File: config.mk
export PLATFORM = ihp-sg13g2
export DESIGN_NAME = bdd_cand_gen
export DESIGN_NICKNAME = d
export VERILOG_FILES = /design/src/rtl/bdd_gen_pkg.sv /design/src/rtl/bdd_lfsr32.sv /design/src/rtl/bdd_cand_gen.sv
export SDC_FILE = /design/constraint.sdc
export NUM_CORES = 1
export LEC_CHECK = 0
export ABC_CLOCK_PERIOD_IN_PS = 1400
export BUFFER_PORTS_ARGS = -buffer_cell sg13g2_buf_4
export CAP_MARGIN = 20
export CORE_MARGIN = 20
export CORE_UTILIZATION = 45
export CTS_CLUSTER_SIZE = 5
export DETAILED_ROUTE_END_ITERATION = 8
export PLACE_DENSITY_LB_ADDON = 0.1
export SYNTH_ARGS = -nofsm -noshare
export SYNTH_HDL_FRONTEND = slang
export SYNTH_SLANG_ARGS = --single-unit
export TNS_END_PERCENT = 1
File: constraint.sdc
create_clock -name clk -period 1.4 [get_ports clk]
set_input_delay 0.28 -clock clk [delete_from_list [all_inputs] [get_ports clk]]
set_output_delay 0.28 -clock clk [all_outputs]
set_load 0.01 [all_outputs]
File: src/rtl/bdd_gen_pkg.sv
// Shared types and constants for the candidate generator and the samplers.
// Holds the FSM state encoding and the 32-bit Galois LFSR definition.
package bdd_gen_pkg;

    localparam int LFSR_W = 32;
    localparam logic [LFSR_W-1:0] LFSR_POLY = 32'h8020_0003;

    typedef enum logic [2:0] {
        IDLE,
        FILL,
        CHECK,
        SOL,
        DONE,
        FAIL
    } state_e;

    function automatic logic [LFSR_W-1:0] lfsr_next(
        input logic [LFSR_W-1:0] l
    );
        return (l >> 1) ^ (l[0] ? LFSR_POLY : '0);
    endfunction

endpackage

File: src/rtl/bdd_lfsr32.sv
// 32-bit Galois right-shift LFSR with load and step controls.
// A zero seed would lock the register, so it is replaced by 1.
module bdd_lfsr32
    import bdd_gen_pkg::*;
(
    input  logic              clk,
    input  logic              rst_n,
    input  logic              load,
    input  logic [LFSR_W-1:0] seed,
    input  logic              step,
    output logic [LFSR_W-1:0] q
);

    logic [LFSR_W-1:0] q_q;
    logic [LFSR_W-1:0] q_d;

    always_comb begin
        q_d = q_q;
        if (load) begin
            q_d = (seed == '0) ? LFSR_W'(1) : seed;
        end else if (step) begin
            q_d = lfsr_next(q_q);
        end
    end

    always_ff @(posedge clk or negedge rst_n) begin
        if (!rst_n) begin
            q_q <= LFSR_W'(1);
        end else begin
            q_q <= q_d;
        end
    end

    assign q = q_q;

endmodule

File: src/rtl/bdd_cand_gen.sv
// Candidate-assignment generator: fills a vector from an LFSR, waits for a
// checker verdict, retries up to MAX_TRIES and hands out a satisfying vector.
module bdd_cand_gen
    import bdd_gen_pkg::*;
#(
    parameter int VEC_W     = 64,
    parameter int CHUNK_W   = 16,
    parameter int MAX_TRIES = 1000,
    parameter int CNT_W     = 16
) (
    input  logic             clk,
    input  logic             rst_n,
    input  logic             start,
    input  logic [31:0]      seed,
    output logic [VEC_W-1:0] cand,
    output logic             cand_valid,
    input  logic             chk_valid,
    input  logic             chk_sat,
    output logic             sol_valid,
    input  logic             sol_ready,
    output logic             busy,
    output logic             fail,
    output logic [CNT_W-1:0] tries
);

    localparam int FILL_N = VEC_W / CHUNK_W;
    localparam int FC_W   = $clog2(FILL_N) + 1;

    state_e            state_q, state_d;
    logic [FC_W-1:0]   fill_q, fill_d;
    logic [VEC_W-1:0]  cand_q, cand_d;
    logic [CNT_W-1:0]  tries_q, tries_d;
    logic              cand_valid_q, cand_valid_d;
    logic              sol_valid_q, sol_valid_d;
    logic              busy_q, busy_d;
    logic              fail_q, fail_d;

    logic              lfsr_load;
    logic              lfsr_step;
    logic [LFSR_W-1:0] lfsr_q;
    logic [VEC_W-1:0]  chunk_ext;
    logic [CNT_W-1:0]  tries_inc;

    bdd_lfsr32 u_lfsr (
        .clk   (clk),
        .rst_n (rst_n),
        .load  (lfsr_load),
        .seed  (seed),
        .step  (lfsr_step),
        .q     (lfsr_q)
    );

    generate
        if (CHUNK_W < LFSR_W) begin : g_unused
            logic unused_lfsr_hi;
            assign unused_lfsr_hi = ^lfsr_q[LFSR_W-1:CHUNK_W];
        end
    endgenerate

    assign chunk_ext = VEC_W'(lfsr_q[CHUNK_W-1:0]);
    assign tries_inc = tries_q + CNT_W'(1);

    always_comb begin
        state_d   = state_q;
        fill_d    = fill_q;
        cand_d    = cand_q;
        tries_d   = tries_q;
        lfsr_load = 1'b0;
        lfsr_step = 1'b0;
        unique case (state_q)
            IDLE, DONE, FAIL: begin
                if (start) begin
                    state_d   = FILL;
                    fill_d    = '0;
                    tries_d   = '0;
                    lfsr_load = 1'b1;
                end
            end
            FILL: begin
                // New chunk enters at the top, so the first chunk ends lowest.
                lfsr_step = 1'b1;
                cand_d = (cand_q >> CHUNK_W)
                       | (chunk_ext << (VEC_W - CHUNK_W));
                if (fill_q == FC_W'(FILL_N - 1)) begin
                    state_d = CHECK;
                end else begin
                    fill_d = fill_q + FC_W'(1);
                end
            end
            CHECK: begin
                if (chk_valid) begin
                    tries_d = tries_inc;
                    if (chk_sat) begin
                        state_d = SOL;
                    end else if (tries_inc == CNT_W'(MAX_TRIES)) begin
                        state_d = FAIL;
                    end else begin
                        state_d = FILL;
                        fill_d  = '0;
                    end
                end
            end
            SOL: begin
                if (sol_ready) begin
                    state_d = DONE;
                end
            end
            default: begin
                state_d = IDLE;
            end
        endcase
    end

    always_comb begin
        cand_valid_d = (state_d == CHECK);
        sol_valid_d  = (state_d == SOL);
        busy_d       = (state_d == FILL) || (state_d == CHECK)
                    || (state_d == SOL);
        fail_d       = (state_d == FAIL);
    end

    always_ff @(posedge clk or negedge rst_n) begin
        if (!rst_n) begin
            state_q      <= IDLE;
            fill_q       <= '0;
            cand_q       <= '0;
            tries_q      <= '0;
            cand_valid_q <= 1'b0;
            sol_valid_q  <= 1'b0;
            busy_q       <= 1'b0;
            fail_q       <= 1'b0;
        end else begin
            state_q      <= state_d;
            fill_q       <= fill_d;
            cand_q       <= cand_d;
            tries_q      <= tries_d;
            cand_valid_q <= cand_valid_d;
            sol_valid_q  <= sol_valid_d;
            busy_q       <= busy_d;
            fail_q       <= fail_d;
        end
    end

    assign cand       = cand_q;
    assign cand_valid = cand_valid_q;
    assign sol_valid  = sol_valid_q;
    assign busy       = busy_q;
    assign fail       = fail_q;
    assign tries      = tries_q;

endmodule
==> flow_summary.toml, run 1 <==
[sta]
drv_fanout = 1
tns_ns = 0
slew_viol_final = 0
fmax_mhz = 778.4
setup_viol_count_final = 0
fin_crit_sh_pct = 91.76
timing.final.hold_violations = 0
fin_crit_ns = 1.285
clock-skew-final_ns = 0.007609
worstMarginPinSlew_ns = 0.2258
relSlewSlack_pct = 90.99
rsz0062_at_grt = "no"

[worst_setup_path]
r2r_cells = 5
critPathKind = "flop to flop"
r2r_setup_slack_ns = 0.12
reg2reg_to = "cand[13]$_DFFE_PN0P_"
worst-path-max-fanout = 8
worstPathArrival_ns = 1.54
critPathLaunchType = "flop"
endpoint_kind = "flop"
r2r_start = "state_q[0]$_DFF_PN0_"
required_ns = 1.65

[hold_path]
hold_path.class = "primary input to flop"
hold_depth = 3
hp-start = "seed[14]"
hold_path_end = "u_lfsr.q[14]$_DFFE_PN0P_"

[finish]
multiInputGateArea_um2 = 3373
drive_gt1_share_pct = 28.05
mostFrequentLayoutCells = "buf_4, dfrbpq_1, nand2_1, o21ai_1, mux2_1"
fillers = 1007
seq_area_um2 = 5977
utilization_pct = 62.91
final_common_cell = "buf_4"
area_delta_synth_final_pct = 36.69
antenna_cells = 0
num-nets-final = 722

[floorplan]
die_w_um = 186.7
coreArea_um2 = 21030
row_count = 38
die_y_um = 186.7
top_level_ports = 122
start_util_pct = 46.02
dieArea_um2 = 34840
tapCellCount = 0

[placed_design]
portBuffers = 121
place.gp.congestion = 0.5046
dp.final_hpwl_mm = 14.93

[grt]
grt_max_degree = 17
antenna_found_initial = 0
grt_pass1_wl_mm = 30.58
grt_usage_pct = 7.861
grt_pass1_vias = 4307
overflow = 0

[clock_network]
cts_root_buf = "buf_8"
clk_pin_slew_ns = 0.02
clkLatencyLatePin_ns = 0.37
htree_levels = 5
cts_setup_buffers = 0
cts.sinks = 122
cts_buffers = 49
cts_tree = "done"
clockBufferDepth = 3

[synthesis]
yosysUniqueCellTypes = 28
synth_largest_area_cell = "dfrbpq_1"
syn_area_um2 = 9678
seq_area_frac_synth_pct = 61.76
ys.flop_type = "dfrbpq_1"
synth.avg_cell_area_um2 = 20.33
ys_seq_elements = 122
synth_top_area_share_pct = 61.76
synthCells = 476
netlist_top_cells_area = "dfrbpq_1, mux2_1, o21ai_1, nand2_1, a21oi_1"
yosys_warnings = 1
syn_nets = 514

[routing]
vias_per_cell = 6.092
wire_per_inst_um = 28.51
wl_mm = 19.61
drc = 0
drt-initial-drc-count = 181
num_vias = 4191
ant_nets = 0
drt_pass1_iterations = 4

[run_status]
status = "finished with violations"
violations = "max-fanout violations"

[pwr]
peakVddDrop_uv = 16790
power_density_nw_per_um2 = 1228
power.leakage_nw = 608.6

[flow_run]
drv_cap = 0
registers in the layout, summed over array words and instances (netlist names):
name	flops
tries	16
state_q	3
fill_q	3
u_lfsr.q	32
busy	1
sol_valid	1
cand	64
fail	1
cand_valid	1
layer usage:
metal	vias to the layer above	track usage, %	routed length (µm)
Metal5	-	0	14
Metal2	1906	20.46	10740
Metal4	2	0	321
Metal1	2204	-	-
Metal3	79	11.94	8535
timing repair:
item | CTS | global route
gates resized for setup | 0 | 1
hold buffers | 0 | 0
endpoints found under the setup margin | 0 | 5
critical path, cell delays in order (launching register included):
cell      delay (ns)
dfrbpq_1        0.25
nor2b_1         0.20
nand2_1         0.23
buf_4           0.15
buf_1           0.17
mux2_1          0.17
report_power, final:
group	internal [W]	switching (W)
clock network	0.00339	0.00133
registers	0.00667	0.000557
logic	0.00242	0.00187
total	0.0125	0.00376
cells in the mapped netlist, types with 5 or more instances:
cell type  count
o21ai_1       52
nand2_1       59
a21oi_1       24
dfrbpq_1     122
inv_1          7
nand2b_1       9
nor2_1        20
and2_1        17
buf_1         17
nor4_1        11
nor2b_1        5
buf_2          8
a21o_1        16
nand3_1       15
mux2_1        49
a22oi_1       17
cell type report:
class | count | share of cell area (%)
Sequential cell | 122 | 45.18
Timing Repair Buffer | 188 | 17.42
Clock inverter | 6 | 0.2469
Inverter | 7 | 0.2880
Multi-Input combinational cell | 316 | 25.50
Clock buffer | 49 | 11.37
per-stage QoR:
| step | std cells | hold WS (ns) | power [W] | setup slack [ns] | area, µm² |
|---|---|---|---|---|---|
| 5_1_grt | 688 | 0.06913 | 0.01707 | 0.0008712 | 13230 |
| 6_report | 688 | 0.07487 | 0.01624 | 0.1153 | 13230 |
| 3_5_place_dp | 633 | 0.2761 | 0.01164 | 0.1140 | 11680 |
| 3_3_place_gp | 633 | 0.2713 | 0.01155 | 0.1487 | 11680 |
| 2_1_floorplan | 476 | 0.2596 | 0.009786 | 0.05404 | 9678 |
| 4_1_cts | 688 | 0.06130 | 0.01641 | 0.09708 | 13220 |
how the worst max path moves through the flow:
stage | cells after the start | slack, ns | end | startpoint
floorplan | 7 | 0.05 | fill_q[1]$_DFFE_PN0P_ | tries[0]$_DFFE_PN0P_
global placement | 7 | 0.15 | tries[10]$_DFFE_PN0P_ | chk_valid
detailed placement | 5 | 0.11 | fill_q[2]$_DFFE_PN0P_ | tries[1]$_DFFE_PN0P_
CTS | 5 | 0.1 | fill_q[2]$_DFFE_PN0P_ | tries[1]$_DFFE_PN0P_
global route | 5 | 0.0009 | fill_q[2]$_DFFE_PN0P_ | tries[8]$_DFFE_PN0P_
finish | 5 | 0.12 | cand[13]$_DFFE_PN0P_ | state_q[0]$_DFF_PN0_
cells by family after synthesis:
kind of cell,Yosys count,share of synthesized area [%]
flops,122,61.76
compound gates,110,11.28
simple gates,150,13.16
xor+xnor,6,0.8999
mux,50,9.393
buf+inv,38,3.506
No activity file was read; power rests on OpenSTA's default activity.
==> run 2: changes to the inputs <==
ABC_AREA = 1   (was not set)
==> run 2 against run 1 <==
Effect of this change: the flow finishes with violations (max-fanout violations, negative setup slack); worst setup slack got worse by 0.33 ns; cell count rose by 21%; clock skew rose by 0.00054 ns; largest power group unchanged.
==> flow_summary.toml, run 2 <==
[run_status]
status = "finished with violations"
violations = "max-fanout violations, negative setup slack"

[synthesis]
ys.flop_type = "dfrbpq_1"
synth_top_area_share_pct = 62.10
synth.avg_cell_area_um2 = 16.95
syn_area_um2 = 9625
synth_compound_area_share_pct = 14.51
netlist_top_cells_area = "dfrbpq_1, o21ai_1, nand2_1, inv_1, a21oi_1"
synth_mux_area_share_pct = 1.320
syn_nets = 606
synthCells = 568
yosys-top-cells-count = "dfrbpq_1, inv_1, o21ai_1, nand2_1, nor2_1"
synth_largest_area_cell = "dfrbpq_1"
synthMostInstantiatedCell = "dfrbpq_1"
yosysUniqueCellTypes = 23
ys_seq_elements = 122
synthXorXnorAreaFrac_pct = 1.207
yosys.area_share.simple_pct = 13.71
synth_comb_area_leader = "compound AO/OA/AOI/OAI gates"
yosys_warnings = 1
seq_area_frac_synth_pct = 62.10

[clock_network]
clkLatencyLatePin_ns = 0.37
cts_hold_buf = 0
cts_root_buf = "buf_8"
clk_pin_slew_ns = 0.02
htree_levels = 5
cts_buffers = 49
clockBufferDepth = 3
cts_tree = "done"
cts.sinks = 122

[worst_setup_path]
critPathLaunchType = "flop"
r2r_setup_slack_ns = -0.22
worst-path-max-fanout = 4
r2r_start = "tries[0]$_DFFE_PN0P_"
reg2reg_to = "fill_q[0]$_DFFE_PN0P_"
worstPathArrival_ns = 1.86
r2r_cells = 14
required_ns = 1.64
critPathKind = "flop to flop"
endpoint_kind = "flop"

[flow_run]
drv_cap = 0

[routing]
ant_nets = 0
vias_per_cell = 5.573
drt-initial-drc-count = 225
drt_pass1_iterations = 4
wire_per_inst_um = 24.71
wl_mm = 20.53
num_vias = 4631
drc = 0

[sta]
drv_fanout = 1
timing.final.hold_violations = 0
clock-skew-final_ns = 0.008149
setup_viol_count_final = 9
fin_crit_ns = 1.616
relSlewSlack_pct = 90.81
slew_viol_final = 0
rsz0062_at_grt = "yes"
fmax_mhz = 618.9
worstMarginPinSlew_ns = 0.2305
setup_slack_ns = -0.2157
fin_crit_sh_pct = 115.4

[floorplan]
dieArea_um2 = 34690
coreArea_um2 = 20410
start_util_pct = 47.16
row_count = 37
die_w_um = 186.3
top_level_ports = 122
tapCellCount = 0
die_y_um = 186.3

[placed_design]
dp.final_hpwl_mm = 15.79
post-place-ws_ns = -0.2117
portBuffers = 121
place.gp.congestion = 0.5294

[hold_path]
hold_path_end = "u_lfsr.q[27]$_DFFE_PN0P_"
hp-start = "seed[27]"
hold_path.class = "primary input to flop"
hold_depth = 3

[grt]
grt_pass1_vias = 4958
grt_pass1_wl_mm = 32.02
grt_max_degree = 17
overflow = 0
grt_usage_pct = 8.118
antenna_found_initial = 0

[pwr]
power_density_nw_per_um2 = 1230
power.leakage_nw = 537.9
peakVddDrop_uv = 23220

[finish]
final_common_cell = "buf_4"
mostFrequentLayoutCells = "buf_4, dfrbpq_1, inv_1, o21ai_1, buf_1"
num-nets-final = 865
largest_register_ffs = 64
drive_gt1_share_pct = 25.63
utilization_pct = 67.23
area_delta_synth_final_pct = 42.54
antenna_cells = 0
run 2: changes by cell type after synthesis, sizes merged, moves of 5 or more:
cell / change
nand2: +18
xnor2: +5
buf: -6
nor2b: -5
and2: -17
a21oi: +18
inv: +86
nor2: +27
o21ai: +36
nand3: -5
nor4: -5
mux2: -43
a21o: -16
run 2: layout make-up:
type | instances | area (µm²)
clock inverters | 6 | 32.66
multi-input cells | 328 | 2983
clock buffers | 49 | 1504
fillers | 968 | 6688
inverters | 93 | 509.8
flip-flops and latches | 122 | 5984
repair buffers | 233 | 2707
run 2: per-stage QoR:
step	instance area (µm²)	power, W	instances	hold slack, ns	TNS (ns)
final	13720	0.01688	831	0.1294	-1.505
after CTS	13670	0.01695	828	0.1159	-1.309
after floorplan	9633	0.009699	568	0.2740	-0.8265
after global routing	13720	0.01775	831	0.09884	-2.900
after global placement	12110	0.01205	771	0.2881	-0.9348
after detailed placement	12110	0.01218	771	0.2898	-1.265
run 2: power breakdown:
part           switching, W  internal, W
Sequential         0.000607      0.00694
Clock               0.00130      0.00339
Combinational       0.00242      0.00221
run 2: how the worst max path moves through the flow:
stage          cells after the start            startpoint               endpoint
2_1_floorplan                     13  tries[0]$_DFFE_PN0P_  fill_q[1]$_DFFE_PN0P_
4_1_cts                           14  tries[0]$_DFFE_PN0P_  fill_q[1]$_DFFE_PN0P_
3_3_place_gp                      14  tries[2]$_DFFE_PN0P_  fill_q[2]$_DFFE_PN0P_
5_1_grt                           14  tries[0]$_DFFE_PN0P_  fill_q[0]$_DFFE_PN0P_
6_report                          14  tries[0]$_DFFE_PN0P_  fill_q[0]$_DFFE_PN0P_
3_5_place_dp                      14  tries[2]$_DFFE_PN0P_  fill_q[0]$_DFFE_PN0P_
run 2: critical path: stages (launching register included):
cell      delay [ns]
dfrbpq_2        0.20
nand2_2         0.06
nor3_2          0.09
nand4_1         0.18
nor3_2          0.11
nand4_1         0.11
buf_2           0.12
nor2_2          0.10
nand2_2         0.07
xnor2_1         0.12
nor2_2          0.08
nand3_1         0.11
nand2_2         0.07
nand2_1         0.05
nand2_1         0.04
run 2: kinds of logic after synthesis:
| group | Yosys count |
|---|---|
| compound gates | 150 |
| xor+xnor | 8 |
| buf+inv | 118 |
| flops | 122 |
| mux | 7 |
| simple gates | 163 |
run 2: per-layer routing:
layer / up-vias / routed length [µm] / track usage (%)
Metal5: - / 0 / 0
Metal4: 0 / 314 / 0.07837
Metal3: 67 / 9705 / 13.95
Metal2: 2072 / 10510 / 18.97
Metal1: 2492 / - / -
run 2: timing repair:
action                                  in CTS  in global routing
gates resized for setup                      3                  9
pin swaps                                    3                  2
hold endpoints to repair                     0                  0
endpoints found under the setup margin       8                 75
setup buffers                                2                  3
==> run 3: changes to the inputs <==
BUFFER_PORTS_ARGS = not set   (was -buffer_cell sg13g2_buf_4)
DONT_BUFFER_PORTS = 1   (was not set)
==> run 3 against run 2 <==
Effect of this change: the run still ends with max-fanout violations, negative setup slack unresolved; via count shrank 11%; sequential power up 4.2%; non-clock buffer count is 134 lower; critical path depth decreased by 1; total power fell by 6.8%; clock power is 1% higher.
==> flow_summary.toml, run 3 (synthesized netlist as in run 2, its figures left out) <==
[run_status]
status = "finished with violations"
violations = "max-fanout violations, negative setup slack"

[grt]
overflow = 0
grt_usage_pct = 7.700
antenna_found_initial = 0
grt_pass1_wl_mm = 29.97
grt_pass1_vias = 4345
grt_max_degree = 123

[finish]
num-nets-final = 731
largest_register_ffs = 64
final_area_um2 = 11820
drive_gt1_share_pct = 12.18
layout.cells.non_filler = 698
final_common_cell = "dfrbpq_1"
utilization_pct = 57.90
area_delta_synth_final_pct = 22.77
mostFrequentLayoutCells = "dfrbpq_1, inv_1, o21ai_1, buf_1, nand2_1"
antenna_cells = 0

[worst_setup_path]
r2r_setup_slack_ns = -0.19
reg2reg_to = "fill_q[1]$_DFFE_PN0P_"
worstPathArrival_ns = 1.83
critPathLaunchType = "flop"
endpoint_kind = "flop"
r2r_cells = 13
critPathKind = "flop to flop"
worst-path-max-fanout = 4
critPathMaxStageDelay_ns = 0.20
path_buf_inv = 1
worstPathCellList = "nand2_2 -> nor3_2 -> nand4_1 -> nor3_2 -> nand4_1 -> buf_2 -> nor2_2 -> nand3_1 -> xnor2_1 -> nand3_1 -> nand2_2 -> nand2_1 -> nand2_1"
critPathSlowestCell = "dfrbpq_2"
required_ns = 1.64
r2r_start = "tries[1]$_DFFE_PN0P_"
critical_path.top_delay_family = "simple AND/OR/NAND/NOR gates"

[hold_path]
hold_path.class = "primary input to asynchronous set/reset pin"

[sta]
relSlewSlack_pct = 90.06
setup_slack_ns = -0.1913
worstMarginPinSlew_ns = 0.2493
timing.final.hold_violations = 0
fmax_mhz = 628.4
slew_viol_final = 0
setup_viol_count_final = 9
rsz0062_at_grt = "yes"
tns_ns = -1.398
clock-skew-final_ns = 0.007677
fin_crit_ns = 1.591
drv_fanout = 1
fin_crit_sh_pct = 113.7

[routing]
wire_per_inst_um = 27.77
drt_pass1_iterations = 4
drt-initial-drc-count = 202
ant_nets = 0
drc = 0
num_vias = 4101
wl_mm = 19.38
vias_per_cell = 5.875

[placed_design]
place.gp.congestion = 0.5454
portBuffers = 0
place_area_um2 = 10200
dp.final_hpwl_mm = 14.17
numPlacedInstances = 636

[floorplan]
row_count = 37
coreArea_um2 = 20410
tapCellCount = 0
start_util_pct = 47.16
die_w_um = 186.3
top_level_ports = 122
die_y_um = 186.3
dieArea_um2 = 34690

[clock_network]
cts_tree = "done"
clkLatencyLatePin_ns = 0.36
clockBufferDepth = 3
htree_levels = 5
clk_pin_slew_ns = 0.02
cts_buffers = 49
cts.sinks = 122
cts_hold_buf = 0
cts_root_buf = "buf_8"

[pwr]
power.total_w = 0.01573
peakVddDrop_uv = 22890
power.leakage_nw = 621.9
power_density_nw_per_um2 = 1331

[flow_run]
drv_cap = 0
run 3: changes by cell type in the layout (fill, tap and decap cells not counted):
| cell | change |
|---|---|
| buf_4 | -124 |
| nand2_2 | +1 |
| a21oi_1 | +1 |
| buf_8 | -2 |
| buf_2 | -2 |
| buf_1 | -5 |
| nand2_1 | -1 |
| a21oi_2 | -1 |
run 3: cell type report:
cell class	instances	area (µm²)
timing repair buffer	99	798.3
multi-input combinational	328	2981
fill	1067	8591
sequential	122	5984
clock inverter	6	32.66
inverter	93	509.8
clock buffer	50	1511
run 3: per-layer routing:
layer,track usage [%],vias to the layer above,wire (µm)
Metal1,-,2208,-
Metal2,17.82,1850,9854
Metal3,13.27,43,9292
Metal4,0.1959,0,235
Metal5,0,-,0
run 3: stage by stage:
step	setup WS [ns]	hold slack (ns)
finish	-0.1913	0.02639
global route	-0.3653	0.03217
CTS	-0.1937	0.04199
detailed placement	-0.2160	0.2893
global placement	-0.1828	0.2877
floorplan	-0.1754	0.2740
run 3: worst max-delay path by stage:
stage               cells after the start               endpoint  slack [ns]                 start
detailed placement                     14  fill_q[1]$_DFFE_PN0P_       -0.22  tries[2]$_DFFE_PN0P_
floorplan                              13  fill_q[1]$_DFFE_PN0P_       -0.18  tries[0]$_DFFE_PN0P_
global placement                       14  fill_q[2]$_DFFE_PN0P_       -0.18  tries[2]$_DFFE_PN0P_
finish                                 13  fill_q[1]$_DFFE_PN0P_       -0.19  tries[1]$_DFFE_PN0P_
global route                           13  fill_q[1]$_DFFE_PN0P_       -0.37  tries[1]$_DFFE_PN0P_
CTS                                    15  fill_q[1]$_DFFE_PN0P_       -0.19  tries[1]$_DFFE_PN0P_
run 3: timing repair:
| action | 4_1_cts | 5_1_grt |
|---|---|---|
| pin swaps | 4 | 0 |
| hold endpoints to repair | 0 | 0 |
| setup buffers | 6 | 0 |
| setup endpoints to repair | 8 | 16 |
| gates resized for setup | 3 | 5 |
run 3: power breakdown:
group	internal, W	switching (W)	total [W]
Clock	0.00340	0.00134	0.00474
Sequential	0.00695	0.000923	0.00787
Combinational	0.00126	0.00185	0.00311
Total	0.0116	0.00412	0.0157
